[config.mk]
export PLATFORM = asap7
export DESIGN_NAME = rgb_to_ycc422_flat
export DESIGN_NICKNAME = d
export VERILOG_FILES = /design/src/rtl/video_pkg.sv /design/src/rtl/rgb_to_ycc422_if.sv /design/src/rtl/csc_rgb2ycc.sv /design/src/rtl/rgb_to_ycc422.sv /design/src/flat_wrapper.sv
export SDC_FILE = /design/constraint.sdc
export NUM_CORES = 1
export LEC_CHECK = 0
export BUFFER_PORTS_ARGS = -buffer_cell BUFx4_ASAP7_75t_R
export CAP_MARGIN = 25
export CORE_ASPECT_RATIO = 0.75
export CORE_MARGIN = 2
export CORE_UTILIZATION = 44
export CORNER = TC
export CTS_CLUSTER_DIAMETER = 20
export DETAILED_ROUTE_END_ITERATION = 8
export GPL_ROUTABILITY_DRIVEN = 0
export GPL_TIMING_DRIVEN = 0
export REMOVE_ABC_BUFFERS = 1
export SYNTH_ARGS = -nofsm -noshare
export SYNTH_HDL_FRONTEND = slang
export SYNTH_HIERARCHICAL = 1
export SYNTH_MINIMUM_KEEP_SIZE = 0
export SYNTH_SLANG_ARGS = --single-unit
export TNS_END_PERCENT = 1
[constraint.sdc]
# times in ps, capacitances in fF
create_clock -name sys2_clk -period 930 [get_ports sys2_clk]
set_input_delay 139.5 -clock sys2_clk [delete_from_list [all_inputs] [get_ports sys2_clk]]
set_output_delay 139.5 -clock sys2_clk [all_outputs]
set_load 1 [all_outputs]
[src/rtl/video_pkg.sv]
// video_pkg: shared BT.709 coefficients, clip limits, pipeline types and helpers for the 4:2:2 path
package video_pkg;
  localparam int LAT = 5;
  localparam int K [9] = '{47, 157, 16, -26, -86, 112, 112, -102, -10};
  localparam int Y_OFF = 16, C_OFF = 128;
  localparam int Y_MIN = 16, Y_MAX = 235, C_MIN = 16, C_MAX = 240;
  localparam logic [15:0] BLANK = 16'h8010;
  typedef struct packed { logic [7:0] y, cb, cr; } ycc_t;
  typedef struct packed { logic de, hs, vs, byp, ph; logic [15:0] raw; } ctl_t;
  function automatic logic [7:0] clip8(input logic signed [17:0] acc, input int off, input int lo, input int hi);
    int v;
    v = int'(acc >>> 8) + off;
    return 8'(v < lo ? lo : v > hi ? hi : v);
  endfunction
  function automatic logic [7:0] avg8(input logic [7:0] a, input logic [7:0] b);
    return 8'((9'(a) + 9'(b) + 9'd1) >> 1);
  endfunction
endpackage

[src/rtl/rgb_to_ycc422_if.sv]
// rgb_to_ycc422_if: RGB pixel stream with strobes in, 4:2:2 stream with delayed strobes out
interface rgb_to_ycc422_if;
  logic        bypass, in_de, in_hs, in_vs;
  logic [23:0] in_rgb;
  logic        out_de, out_hs, out_vs;
  logic [15:0] out_data;
  modport master (output bypass, in_de, in_hs, in_vs, in_rgb, input out_de, out_hs, out_vs, out_data);
  modport slave (input bypass, in_de, in_hs, in_vs, in_rgb, output out_de, out_hs, out_vs, out_data);
endinterface

[src/rtl/csc_rgb2ycc.sv]
// csc_rgb2ycc: two-stage BT.709 limited-range matrix, products then sum/round/clip
module csc_rgb2ycc
  import video_pkg::*;
#(
  parameter bit CLIP_EN = 1'b1
) (
  input  logic        clk,
  input  logic        rst,
  input  logic [23:0] i_rgb,
  output ycc_t        o_ycc
);
  localparam int YLO = CLIP_EN ? Y_MIN : 0;
  localparam int YHI = CLIP_EN ? Y_MAX : 255;
  localparam int CLO = CLIP_EN ? C_MIN : 0;
  localparam int CHI = CLIP_EN ? C_MAX : 255;
  logic signed [17:0] r_p [9];
  logic signed [17:0] w_acc [3];
  always_comb
    for (int c = 0; c < 3; c++) w_acc[c] = r_p[3*c] + r_p[3*c+1] + r_p[3*c+2] + 18'sd128;
  always_ff @(posedge clk) begin
    for (int i = 0; i < 9; i++) r_p[i] <= rst ? '0 : 18'(K[i] * int'(i_rgb[23-8*(i%3) -: 8]));
    o_ycc <= rst ? '0 : {clip8(w_acc[0], Y_OFF, YLO, YHI), clip8(w_acc[1], C_OFF, CLO, CHI),
                         clip8(w_acc[2], C_OFF, CLO, CHI)};
  end
endmodule

[src/rtl/rgb_to_ycc422.sv]
// rgb_to_ycc422: RGB 4:4:4 to BT.709 YCbCr 4:2:2 with strobes and bypass kept LAT-cycle aligned
module rgb_to_ycc422
  import video_pkg::*;
#(
  parameter bit CHROMA_AVG = 1'b1,
  parameter bit CB_FIRST   = 1'b1,
  parameter bit CLIP_EN    = 1'b1
) (
  input logic            sys2_clk,
  input logic            sys2_rst,
  rgb_to_ycc422_if.slave vid
);
  logic       r_ph;
  ctl_t       w_ctl;
  ctl_t       r_ctl [LAT-1];
  ycc_t       w_ycc, r_a;
  logic       w_has;
  logic [7:0] w_cb, w_cr, w_first, w_second, w_own2, r_hold, r_c, r_y;
  csc_rgb2ycc #(.CLIP_EN(CLIP_EN)) u_csc (.clk(sys2_clk), .rst(sys2_rst), .i_rgb(vid.in_rgb), .o_ycc(w_ycc));
  assign w_ctl = '{de: vid.in_de, hs: vid.in_hs, vs: vid.in_vs, byp: vid.bypass, ph: r_ph, raw: vid.in_rgb[15:0]};
  // r_a holds the even pixel while its partner sits at the converter output
  assign w_has    = CHROMA_AVG && r_ctl[1].de;
  assign w_cb     = w_has ? avg8(r_a.cb, w_ycc.cb) : r_a.cb;
  assign w_cr     = w_has ? avg8(r_a.cr, w_ycc.cr) : r_a.cr;
  assign w_first  = CB_FIRST ? w_cb : w_cr;
  assign w_second = CB_FIRST ? w_cr : w_cb;
  assign w_own2   = CB_FIRST ? r_a.cr : r_a.cb;
  always_ff @(posedge sys2_clk) begin
    r_ph <= !sys2_rst && vid.in_de && !r_ph;
    r_ctl[0] <= sys2_rst ? '0 : w_ctl;
    for (int i = 1; i < LAT-1; i++) r_ctl[i] <= sys2_rst ? '0 : r_ctl[i-1];
    r_a <= sys2_rst ? '0 : w_ycc;
    r_hold <= sys2_rst ? '0 : w_second;
    r_c <= sys2_rst ? '0 : !r_ctl[2].ph ? w_first : CHROMA_AVG ? r_hold : w_own2;
    r_y <= sys2_rst ? '0 : r_a.y;
    vid.out_de <= !sys2_rst && r_ctl[LAT-2].de;
    vid.out_hs <= !sys2_rst && r_ctl[LAT-2].hs;
    vid.out_vs <= !sys2_rst && r_ctl[LAT-2].vs;
    vid.out_data <= sys2_rst ? '0 : r_ctl[LAT-2].byp ? r_ctl[LAT-2].raw : r_ctl[LAT-2].de ? {r_c, r_y} : BLANK;
  end
endmodule
[src/flat_wrapper.sv]
// flat-port wrapper written by rule: the top's interface ports become plain ports
module rgb_to_ycc422_flat import video_pkg::*;
#(
  parameter bit CHROMA_AVG = 1'b1,
  parameter bit CB_FIRST   = 1'b1,
  parameter bit CLIP_EN    = 1'b1
)
  (sys2_clk, sys2_rst, vid_bypass, vid_in_de, vid_in_hs, vid_in_vs, vid_in_rgb, vid_out_de, vid_out_hs, vid_out_vs, vid_out_data);
  rgb_to_ycc422_if vid_i ();
  input logic sys2_clk;
  input logic sys2_rst;
  input wire logic [$bits(vid_i.bypass)-1:0] vid_bypass;
  input wire logic [$bits(vid_i.in_de)-1:0] vid_in_de;
  input wire logic [$bits(vid_i.in_hs)-1:0] vid_in_hs;
  input wire logic [$bits(vid_i.in_vs)-1:0] vid_in_vs;
  input wire logic [$bits(vid_i.in_rgb)-1:0] vid_in_rgb;
  output wire logic [$bits(vid_i.out_de)-1:0] vid_out_de;
  output wire logic [$bits(vid_i.out_hs)-1:0] vid_out_hs;
  output wire logic [$bits(vid_i.out_vs)-1:0] vid_out_vs;
  output wire logic [$bits(vid_i.out_data)-1:0] vid_out_data;
  assign vid_i.bypass = vid_bypass;
  assign vid_i.in_de = vid_in_de;
  assign vid_i.in_hs = vid_in_hs;
  assign vid_i.in_vs = vid_in_vs;
  assign vid_i.in_rgb = vid_in_rgb;
  assign vid_out_de = vid_i.out_de;
  assign vid_out_hs = vid_i.out_hs;
  assign vid_out_vs = vid_i.out_vs;
  assign vid_out_data = vid_i.out_data;
  rgb_to_ycc422 #(.CHROMA_AVG(CHROMA_AVG), .CB_FIRST(CB_FIRST), .CLIP_EN(CLIP_EN)) u_core (.sys2_clk(sys2_clk), .sys2_rst(sys2_rst), .vid(vid_i));
endmodule
==> run_results.csv, run 1 <==
group,metric,value,unit
detailed_routing,dr.pass1.iters,4,
timing,final.setup.tns,0,ps
detailed_routing,detail_route.wl_per_cell,2.18,microns
clock_network,clk_path_buf_depth,3,
clock_network,total_of_hold_buffers_inserted_after_clock_tree_synthesis,0,
die,num_io_pins,49,
die,die_x,31.8,microns
synth,yosys_warnings,35,
critical_path,worst-endpoint-arrival,871,ps
critical_path,setup.worst_path.class,"in2reg",
timing,setup_viol,0,
timing,finalCriticalPeriod,802,ps
timing,final.setup_skew,7.08,ps
power_and_ir_drop,power.density,6480,nW/um^2
outcome,status,"completed",
layout,layoutNonFillerInstCount,2081,
placement,numPlacedInstances,2054,
global_routing,globalRouteOverflowTotal,0,
detailed_routing,viasPerCell,7.10,
critical_path,critical_path.endpoint_type,"flip-flop",
clock_network,clkSlewWorstSetupHoldPaths,17,ps
critical_path,critPathRequiredTime,998,ps
synth,synth_cells,1895,
detailed_routing,detailroute.wirelength.m4,298,microns
power_and_ir_drop,power_leakage,0.211,uW
timing,setup_slack,128,ps
global_routing,grt_usage,6.83,%
detailed_routing,detailedRoute.firstIterationViolations,391,
clock_network,sink_count_of_the_clock_tree,274,
die,die_area,792,sq um
detailed_routing,drc,0,
power_and_ir_drop,fin_total_pwr,1740,uW
clock_network,post_cts.repair.setup_buffers,0,
synth,synth-compound-area-share,13.6,%
clock_network,cts-buffers-inserted,16,
synth,synth_fa_ha_area_share,12.4,%
clock_network,h-tree-depth,1,
clock_network,clock_latency,85,ps
critical_path,worstSetupStartpointType,"primary input",
detailed_routing,detailroute.wirelength.m3,2.09,mm
placement,dpl_worst_slack,40.2,ps
min_path,holdCritPathClass,"reg2reg",
synth,xor_and_xnor_area_share_after_synthesis,15.4,%
die,count_of_standard_cell_rows,76,
power_and_ir_drop,max-vdd-ir-drop,2.08,mV
synth,synth_cell_types,46,
layout,area_delta_synth_final,4.85,%
timing,rsz0062_at_grt,"no",
detailed_routing,final_wirelength,4.53,mm
global_routing,global_route_wire_length_before_repair,7.11,mm
synth,synth-simple-area-share,21.2,%
synth,seq_area_frac_synth,31.3,%
global_routing,grt_pass1_vias,13578,
timing,slew_of_the_pin_with_the_lowest_slew_margin,222,ps
flow_run,drv_cap,0,
die,floorplan.core_area,570,sq um
synth,main_combinational_cell_family_by_area_after_synthesis,"simple AND/OR/NAND/NOR gates",
layout,post-route-cell-area,268,sq um
clock_network,cts-root-buf,"BUFx8_ASAP7_75t_R",
layout,layout-drive-gt1-share,38.2,%
clock_network,post_cts.resized_instances,0,
timing,slew_viol_final,0,
synth,synth.cell_area,256,sq um
die,fp.dieH,24.9,microns
timing,max-slew-margin-rel,30.8,%
detailed_routing,ant_nets,0,
timing,hold_violations,0,
timing,achievable-frequency,1250,MHz
layout,final_net_count,2031,
die,start_util,44.9,%
placement,detailed_place.area,262,sq um
timing,timing.final.crit_share,86.3,%
detailed_routing,num_vias,14783,
synth,postSynthAreaPerCell,0.135,sq um
global_routing,grt_start_max_net_pins,51,
placement,buffer_ports.inserted,48,
layout,n_antenna_cell,0,
critical_path,worst-path-max-fanout,18,
clock_network,tritoncts,"done",
detailed_routing,wl_m2,2.07,mm
placement,dp.final_hpwl,3.55,mm
synth,ffs_latches_synth,274,
-- flip-flops by register name, summed over array words and instances, names as in the netlist, 8 cells and up --
signal,count
u_core/r_c,8
u_core/r_a,16
u_core/r_y,8
u_core/vid.out_data,16
u_core/u_csc/o_ycc,24
u_core/u_csc/r_p,99
u_core/r_hold,8
u_core/w_own2,8
u_core/r_ctl,83
-- path summary, 6_finish.rpt --
path                            start                 endpoint  slack, ps  cells past startpoint
min reg2reg        u_core/r_ctl[2][4]       u_core/r_ctl[3][4]         44                      1
max reg2reg  u_core/u_csc/r_p[0][114]    u_core/u_csc/o_ycc[3]        343                     12
min                u_core/r_ctl[2][4]       u_core/r_ctl[3][4]         44                      1
max                     vid_in_rgb[9]  u_core/u_csc/r_p[0][74]        128                     18
-- power by group --
group | leakage (uW) | internal [uW] | switching, uW | total, uW
clock | 0.00950 | 133 | 120 | 253
combinational | 0.140 | 528 | 475 | 1000
sequential | 0.0616 | 441 | 40.3 | 481
total | 0.211 | 1100 | 636 | 1740
-- kinds of logic after synthesis --
family,after synthesis
adders and majority gates,175
AOI/OAI and AO/OA,300
xor gates and xnor gates,245
DFF,274
buffers and inverters,301
and+or+nand+nor,600
-- critical path, cell delays in order --
cell	delay, ps
BUFx4_ASAP7_75t_R	38
INVx1_ASAP7_75t_R	65
FAx1_ASAP7_75t_R	147
XOR2x2_ASAP7_75t_R	63
FAx1_ASAP7_75t_R	58
XOR2x2_ASAP7_75t_R	41
AO21x1_ASAP7_75t_R	24
AO21x1_ASAP7_75t_R	20
AO22x1_ASAP7_75t_R	33
FAx1_ASAP7_75t_R	43
INVx1_ASAP7_75t_R	23
FAx1_ASAP7_75t_R	25
INVx1_ASAP7_75t_R	18
MAJx2_ASAP7_75t_R	30
NAND2x1_ASAP7_75t_R	18
OA21x2_ASAP7_75t_R	30
XOR2x2_ASAP7_75t_R	22
AND2x2_ASAP7_75t_R	22
-- per-layer routing --
layer  vias to the layer above  part of all wire [%]  track usage [%]
M5                           0                   1.7            0.867
M7                           -                     0                0
M2                        8369                    46             18.1
M6                           0                     0                0
M4                          54                   6.6             1.08
M1                        5812                     -                -
M3                         548                    46             13.2
-- cell usage after synthesis, drive strengths merged --
library cell	instances	area, sq um
AND2	190	16.6
AND3	62	5.42
AND4	17	1.74
AND5	1	0.117
AO21	85	7.45
AO211	2	0.467
AO22	12	1.57
AO221	14	2.06
AO222	1	0.175
AO31	6	1.40
AO32	16	1.87
AOI21	12	1.40
AOI211	15	2.62
AOI22	4	0.583
AOI221	1	0.204
BUF	85	6.30
DFFHQN	274	79.9
FA	120	24.5
INV	216	9.52
MAJ	55	7.23
NAND2	78	6.88
NOR2	159	14.0
NOR3	14	2.25
OA21	64	6.53
OA211	36	4.20
OA22	7	1.02
OA31	1	0.219
OA33	1	0.146
OAI21	16	1.87
OAI22	7	1.02
OR2	27	2.36
OR3	43	3.76
OR4	6	0.612
OR5	3	0.350
XNOR2	158	25.4
XOR2	87	14.0
-- placed cells by master (no fill, tap or decap), drive strengths merged, types with 2 or more instances in the layout --
master	n
OR5	3
AOI22	4
AOI211	15
XOR2	87
OAI22	7
AO31	6
OR4	6
AO22	12
OA22	7
FA	120
MAJ	55
OA211	36
AO21	85
AOI21	12
AO211	2
AND3	62
NAND2	78
BUF	75
OA21	64
NOR3	14
DFFHQN	274
AO32	16
OR2	27
OAI21	16
AO221	14
NOR2	159
AND2	190
AND4	17
INV	220
XNOR2	158
OR3	43
-- stage by stage --
stage | utilization [%] | hold WS, ps
after floorplan | - | 47.7
after global placement | 45.6 | 48.9
after detailed placement | 45.9 | 49.1
after CTS | 47.1 | 44.0
after global routing | 47.1 | 44.1
final | 47.1 | 43.8
-- cell type report --
class / instances / area, sq um
Inverter: 216 / 9.55
Sequential cell: 274 / 79.9
Clock buffer: 22 / 5.77
Clock inverter: 5 / 0.642
Multi-Input combinational cell: 1320 / 160
Fill cell: 2691 / 302
Tap cell: 191 / 5.57
Timing Repair Buffer: 53 / 6.69
Power figures use the tool's default switching activity.
==> run 2: changes to the inputs <==
--- a/config.mk
+++ b/config.mk
@@ -5,13 +5,14 @@
 export SDC_FILE = /design/constraint.sdc
 export NUM_CORES = 1
 export LEC_CHECK = 0
+export ABC_AREA = 1
 export BUFFER_PORTS_ARGS = -buffer_cell BUFx4_ASAP7_75t_R
 export CAP_MARGIN = 25
 export CORE_ASPECT_RATIO = 0.75
 export CORE_MARGIN = 2
 export CORE_UTILIZATION = 44
 export CORNER = TC
-export CTS_CLUSTER_DIAMETER = 20
+export CTS_CLUSTER_DIAMETER = 25
 export DETAILED_ROUTE_END_ITERATION = 8
 export GPL_ROUTABILITY_DRIVEN = 0
 export GPL_TIMING_DRIVEN = 0
==> run_results.csv, run 2 <==
group,metric,value,unit
outcome,status,"completed",
die,die_area,806,sq um
synth,synth.area.top_cells,"DFFHQNx1_ASAP7_75t_R 31%, FAx1_ASAP7_75t_R 9.4%, NOR2x1_ASAP7_75t_R 8.6%, XOR2x2_ASAP7_75t_R 7.9%, INVx1_ASAP7_75t_R 6.1%",
die,fp.dieH,25.1,microns
timing,setup_viol,0,
die,floorplan.core_area,583,sq um
timing,slew_of_the_pin_with_the_lowest_slew_margin,213,ps
layout,biggestRegsByFlops,"u_core/u_csc/r_p x99, u_core/r_ctl x83, u_core/u_csc/o_ycc x24",
detailed_routing,detailroute.wirelength.m4,242,microns
clock_network,clkSlewWorstSetupHoldPaths,18,ps
layout,post-route-cell-area,274,sq um
detailed_routing,num_vias,14724,
critical_path,worst-endpoint-arrival,813,ps
detailed_routing,detailedRoute.firstIterationViolations,344,
detailed_routing,viasPerCell,6.46,
timing,setup_slack,177,ps
power_and_ir_drop,clock_power_share,13.7,%
power_and_ir_drop,max-vdd-ir-drop,2.38,mV
timing,achievable-frequency,1330,MHz
layout,layout.cells.most_common_list,"361 x INVx1_ASAP7_75t_R, 274 x DFFHQNx1_ASAP7_75t_R, 258 x NOR2x1_ASAP7_75t_R, 138 x AND2x2_ASAP7_75t_R, 137 x NAND2x1_ASAP7_75t_R",
detailed_routing,highest_layer,"M5",
power_and_ir_drop,power_leakage,0.211,uW
critical_path,critical_path.endpoint_type,"flip-flop",
power_and_ir_drop,power.density,6640,nW/um^2
clock_network,cts-root-buf,"BUFx8_ASAP7_75t_R",
timing,max-slew-margin-rel,33.4,%
power_and_ir_drop,fin_total_pwr,1820,uW
clock_network,clk_path_buf_depth,3,
synth,synthDominantAreaCellType,"DFFHQNx1_ASAP7_75t_R",
detailed_routing,final_wirelength,4.34,mm
synth,yosys_most_used_dff,"DFFHQNx1_ASAP7_75t_R",
synth,synth_top_area_share,30.6,%
synth,synth_cell_types,44,
layout,most_common_library_cell_in_the_layout_ignoring_fill_and_taps,"INVx1_ASAP7_75t_R",
placement,dp.final_hpwl,3.58,mm
detailed_routing,wl_m2,2.08,mm
power_and_ir_drop,internal_power,1020,uW
layout,final_net_count,2228,
power_and_ir_drop,power.switching_fraction,43.8,%
clock_network,sink_count_of_the_clock_tree,274,
critical_path,timing.critical_path.slowest_cell_delay,135,ps
timing,final.setup.tns,0,ps
power_and_ir_drop,p_seq_share,26.1,%
detailed_routing,detail_route.wl_per_cell,1.90,microns
layout,registers.top_by_ff_count,"u_core/u_csc/r_p",
clock_network,post_cts.repair.setup_buffers,0,
detailed_routing,dr.pass1.iters,4,
synth,seq_area_frac_synth,30.6,%
die,start_util,44.8,%
layout,fill_cells,2903,
synth,synth.most_common_cell,"INVx1_ASAP7_75t_R",
timing,finalCriticalPeriod,753,ps
synth,synthArstFlopShare,0,%
critical_path,crit_slowest_cell,"FAx1_ASAP7_75t_R",
layout,layout-drive-gt1-share,24.9,%
detailed_routing,ant_nets,0,
synth,synth.cell_area,261,sq um
clock_network,clock_latency,87,ps
synth,synth_cells,2071,
power_and_ir_drop,p_switching,797,uW
synth,postSynthAreaPerCell,0.126,sq um
critical_path,critPathRequiredTime,990,ps
placement,buffer_ports.inserted,48,
placement,detailed_place.area,268,sq um
synth,yosys_warnings,35,
clock_network,tritoncts,"done",
die,count_of_standard_cell_rows,77,
timing,finalHoldWorstSlack,42.2,ps
critical_path,worst-path-max-fanout,9,
global_routing,global_route_wire_length_before_repair,7.05,mm
critical_path,setup.worst_path.class,"in2reg",
detailed_routing,drc,0,
clock_network,h-tree-depth,1,
die,num_io_pins,49,
flow_run,drv_cap,0,
timing,rsz0062_at_grt,"no",
timing,hold_violations,0,
layout,n_antenna_cell,0,
layout,largest_register_ff_count,99,
critical_path,timing.critical_path.cells,"BUFx4 > INVx1 > FAx1 > FAx1 > INVx1 > FAx1 > FAx1 > NOR2x1 > OR3x1 > AND2x2 > INVx1 > NOR2x1 > INVx1 > AO22x1 > XOR2x2 > NOR2x1",
power_and_ir_drop,comb_power_share,60.2,%
global_routing,grt_usage,6.52,%
layout,area_delta_synth_final,5.08,%
timing,final.setup_skew,8.06,ps
clock_network,post_cts.resized_instances,0,
timing,slew_viol_final,0,
min_path,holdCritPathClass,"reg2reg",
critical_path,worstSetupStartpointType,"primary input",
synth,ffs_latches_synth,274,
clock_network,cts-buffers-inserted,16,
placement,dpl_worst_slack,97.7,ps
global_routing,globalRouteOverflowTotal,0,
clock_network,total_of_hold_buffers_inserted_after_clock_tree_synthesis,0,
timing,timing.final.crit_share,80.9,%
die,die_x,32.1,microns
global_routing,grt_pass1_vias,14080,
global_routing,grt_start_max_net_pins,64,
detailed_routing,detailroute.wirelength.m3,1.95,mm
synth,post_synth_most_frequent_cells,"363 x INVx1_ASAP7_75t_R, 274 x DFFHQNx1_ASAP7_75t_R, 258 x NOR2x1_ASAP7_75t_R, 138 x AND2x2_ASAP7_75t_R, 137 x NAND2x1_ASAP7_75t_R",
run 2: worst paths after layout:
path,start,end,slack (ps),cells after the start
setup reg to reg,u_core/u_csc/r_p[0][142],u_core/u_csc/o_ycc[2],398,14
hold reg to reg,u_core/r_ctl[0][7],u_core/r_ctl[1][7],42,1
hold / removal,u_core/r_ctl[0][7],u_core/r_ctl[1][7],42,1
setup / recovery,vid_in_rgb[22],u_core/u_csc/r_p[0][12],177,16
run 2: kinds of logic after synthesis:
family / after synthesis / synth area share [%]
AND/OR/NAND/NOR: 668 / 23.9
adder cells (fa/ha/maj): 124 / 9.58
XOR/XNOR: 180 / 11.1
flip-flops: 274 / 30.6
buffers and inverters: 452 / 8.85
AO/OA/AOI/OAI: 373 / 15.9
run 2: power by group through the flow:
| stage | logic [uW] | clock network, uW | registers, uW |
|---|---|---|---|
| floorplan | 1000 | 0 | 483 |
| global placement | 1100 | 0 | 489 |
| detailed placement | 1100 | 0 | 489 |
| CTS | 1100 | 254 | 477 |
| global route | 1160 | 265 | 478 |
| finish | 1100 | 249 | 476 |
run 2: critical path, delay by kind of cell:
family	cells	cell delay (ps)
xor+xnor	1	29
buf+inv	5	122
fa+ha+maj	4	383
simple gates	5	111
compound gates	1	24
run 2: layout make-up:
cell class | instances | area [sq um] | share of cell area (%)
Clock buffer | 22 | 5.60 | 2.04
Inverter | 388 | 17.5 | 6.38
Multi-Input combinational cell | 1345 | 158 | 57.6
Sequential cell | 274 | 79.9 | 29.1
Tap cell | 193 | 5.63 | 2.05
Timing Repair Buffer | 53 | 6.90 | 2.51
Clock inverter | 6 | 0.744 | 0.271
run 2: metrics by stage:
stage / utilization, % / std cells
finish: 47.1 / 2281
floorplan: - / 2007
global route: 47.1 / 2281
global placement: 45.7 / 2248
CTS: 47.1 / 2281
detailed placement: 46.0 / 2253
run 2: per-layer routing:
layer | global-route usage (%) | up-vias
M6 | 0 | 0
M4 | 1.26 | 41
M1 | - | 6060
M7 | 0 | -
M3 | 12.1 | 417
M2 | 17.6 | 8206
M5 | 0.838 | 0
==> run 3: changes to the inputs <==
==> constraint.sdc (replaced) <==
# times in ps, capacitances in fF
create_clock -name sys2_clk -period 730 [get_ports sys2_clk]
set_input_delay 109.5 -clock sys2_clk [delete_from_list [all_inputs] [get_ports sys2_clk]]
set_output_delay 109.5 -clock sys2_clk [all_outputs]
set_load 1 [all_outputs]
==> run_results.csv, run 3 (synthesis gave the netlist of run 2 again) <==
group,metric,value,unit
critical_path,critical_path.endpoint_type,"flip-flop",
detailed_routing,drc,0,
layout,layout.cells.most_common_list,"361 x INVx1_ASAP7_75t_R, 274 x DFFHQNx1_ASAP7_75t_R, 258 x NOR2x1_ASAP7_75t_R, 138 x AND2x2_ASAP7_75t_R, 137 x NAND2x1_ASAP7_75t_R",
layout,post-route-cell-area,275,sq um
clock_network,sink_count_of_the_clock_tree,274,
clock_network,clk_path_buf_depth,3,
critical_path,worst-path-max-fanout,12,
global_routing,grt_start_max_net_pins,64,
global_routing,grt_pass1_vias,14080,
layout,fill_cells,2903,
flow_run,drv_cap,0,
critical_path,critPathBufInv,7,
clock_network,h-tree-depth,1,
placement,numPlacedInstances,2253,
die,count_of_standard_cell_rows,77,
layout,layoutNonFillerInstCount,2284,
critical_path,timing.critical_path.slowest_cell_delay,97,ps
timing,finalCriticalPeriod,679,ps
critical_path,worstSetupStartpointType,"primary input",
die,die_x,32.1,microns
die,die_area,806,sq um
timing,slew_of_the_pin_with_the_lowest_slew_margin,213,ps
global_routing,globalRouteOverflowTotal,0,
detailed_routing,viasPerCell,6.44,
critical_path,timing.critical_path.cells,"BUFx4 > INVx1 > FAx1 > AND2x2 > XOR2x2 > XOR2x2 > FAx1 > INVx1 > FAx1 > INVx1 > FAx1 > INVx1 > FAx1 > NOR2x1 > OR3x1 > AND2x2 > INVx1 > NOR2x1 > INVx1 > AO22x1 > XOR2x2 > NOR2x1",
clock_network,cts-buffers-inserted,16,
critical_path,crit_slowest_cell,"FAx1_ASAP7_75t_R",
detailed_routing,detail_route.wl_per_cell,1.90,microns
placement,dp.final_hpwl,3.58,mm
die,num_io_pins,49,
power_and_ir_drop,power_leakage,0.211,uW
min_path,holdCritPathClass,"in2reg",
detailed_routing,detailedRoute.firstIterationViolations,365,
critical_path,worst-endpoint-arrival,739,ps
critical_path,setup.worst_path.class,"in2reg",
timing,hold_violations,0,
timing,rsz0062_at_grt,"no",
clock_network,tritoncts,"done",
power_and_ir_drop,max-vdd-ir-drop,3.04,mV
die,fp.dieH,25.1,microns
detailed_routing,dr.pass1.iters,4,
outcome,status,"completed",
timing,achievable-frequency,1470,MHz
layout,registers.top_by_ff_count,"u_core/u_csc/r_p",
timing,max-slew-margin-rel,33.5,%
layout,layout-drive-gt1-share,25.0,%
placement,detailed_place.area,268,sq um
global_routing,grt_usage,6.52,%
layout,largest_register_ff_count,99,
detailed_routing,final_wirelength,4.34,mm
die,start_util,44.8,%
power_and_ir_drop,power.density,8450,nW/um^2
critical_path,critical-path-top-delay-family,"adder cells",
layout,n_antenna_cell,0,
timing,slew_viol_final,0,
die,floorplan.core_area,583,sq um
clock_network,cts-root-buf,"BUFx8_ASAP7_75t_R",
detailed_routing,ant_nets,0,
layout,biggestRegsByFlops,"u_core/u_csc/r_p x99, u_core/r_ctl x83, u_core/u_csc/o_ycc x24",
timing,setup_viol,0,
clock_network,clock_latency,86,ps
placement,buffer_ports.inserted,48,
global_routing,global_route_wire_length_before_repair,7.05,mm
critical_path,critPathRequiredTime,790,ps
clock_network,clkSlewWorstSetupHoldPaths,18,ps
layout,area_delta_synth_final,5.18,%
layout,most_common_library_cell_in_the_layout_ignoring_fill_and_taps,"INVx1_ASAP7_75t_R",
timing,timing.final.crit_share,93.0,%
timing,final.setup_skew,7.97,ps
critical_path,critical_path.most_common_cell,"INVx1_ASAP7_75t_R",
detailed_routing,num_vias,14706,
timing,final.setup.tns,0,ps
layout,final_net_count,2231,
==> run 3: cell count changes in the layout (fill, tap and decap cells not counted) <==
cell,change
BUFx3_ASAP7_75t_R,+3
==> run 3: timing repair <==
item                                    4_1_cts  5_1_grt
setup buffers                                 0        3
hold buffers                                  0        0
gates resized for setup                       0        0
endpoints found under the setup margin        0        1
==> run 3: layout make-up <==
class	count	area, sq um	area share [%]
Sequential cell	274	79.9	29.1
Clock buffer	22	5.60	2.04
Tap cell	193	5.63	2.05
Clock inverter	6	0.744	0.271
Timing Repair Buffer	56	7.16	2.61
Inverter	388	17.5	6.37
Multi-Input combinational cell	1345	158	57.6
==> run 3: final timing paths <==
kind                                          startpoint                       to  slack, ps  cells past startpoint
worst max register to register  u_core/u_csc/r_p[0][142]    u_core/u_csc/o_ycc[2]        199                     14
worst min register to register        u_core/r_ctl[1][0]       u_core/r_ctl[2][0]         42                      1
worst min-delay path                            sys2_rst   u_core/u_csc/o_ycc[21]         39                      2
worst max-delay path                      vid_in_rgb[18]  u_core/u_csc/r_p[0][12]         51                     22
==> run 3: power breakdown <==
group	switching, uW	total, uW	internal (uW)	leakage (uW)
Sequential	48.2	606	558	0.0616
Combinational	813	1400	584	0.141
Clock	154	318	163	0.00921
==> run 3: metrics by stage <==
| stage | setup slack, ps | hold WS, ps | util, % | total power, uW |
|---|---|---|---|---|
| 5_1_grt | 24.9 | 33.7 | 47.1 | 2430 |
| 6_report | 51.1 | 38.9 | 47.1 | 2320 |
| 3_3_place_gp | -139 | 48.9 | 45.7 | 2020 |
| 2_1_floorplan | 35.0 | 47.7 | - | 1890 |
| 4_1_cts | 6.22 | 34.3 | 47.1 | 2340 |
| 3_5_place_dp | -72.3 | 48.8 | 46.0 | 2030 |
==> run 3: worst reg2reg max path: stages, from the launching register on <==
cell	delay [ps]
DFFHQNx1_ASAP7_75t_R	82
FAx1_ASAP7_75t_R	75
AND2x2_ASAP7_75t_R	35
INVx1_ASAP7_75t_R	13
FAx1_ASAP7_75t_R	89
INVx1_ASAP7_75t_R	27
NOR2x1_ASAP7_75t_R	21
NAND2x1_ASAP7_75t_R	25
OAI21x1_ASAP7_75t_R	14
AOI21x1_ASAP7_75t_R	19
NAND2x2_ASAP7_75t_R	17
INVx2_ASAP7_75t_R	17
OAI21x1_ASAP7_75t_R	20
NAND3x2_ASAP7_75t_R	38
NOR3x1_ASAP7_75t_R	29
==> run 3: per-layer routing <==
metal | wire [microns] | global-route usage [%] | part of all wire [%] | vias up
M3 | 1950 | 12.1 | 45 | 419
M5 | 74 | 0.838 | 1.7 | 0
M4 | 245 | 1.26 | 5.6 | 41
M1 | - | - | - | 6066
M7 | 0 | 0 | 0 | -
M2 | 2070 | 17.6 | 48 | 8180
M6 | 0 | 0 | 0 | 0
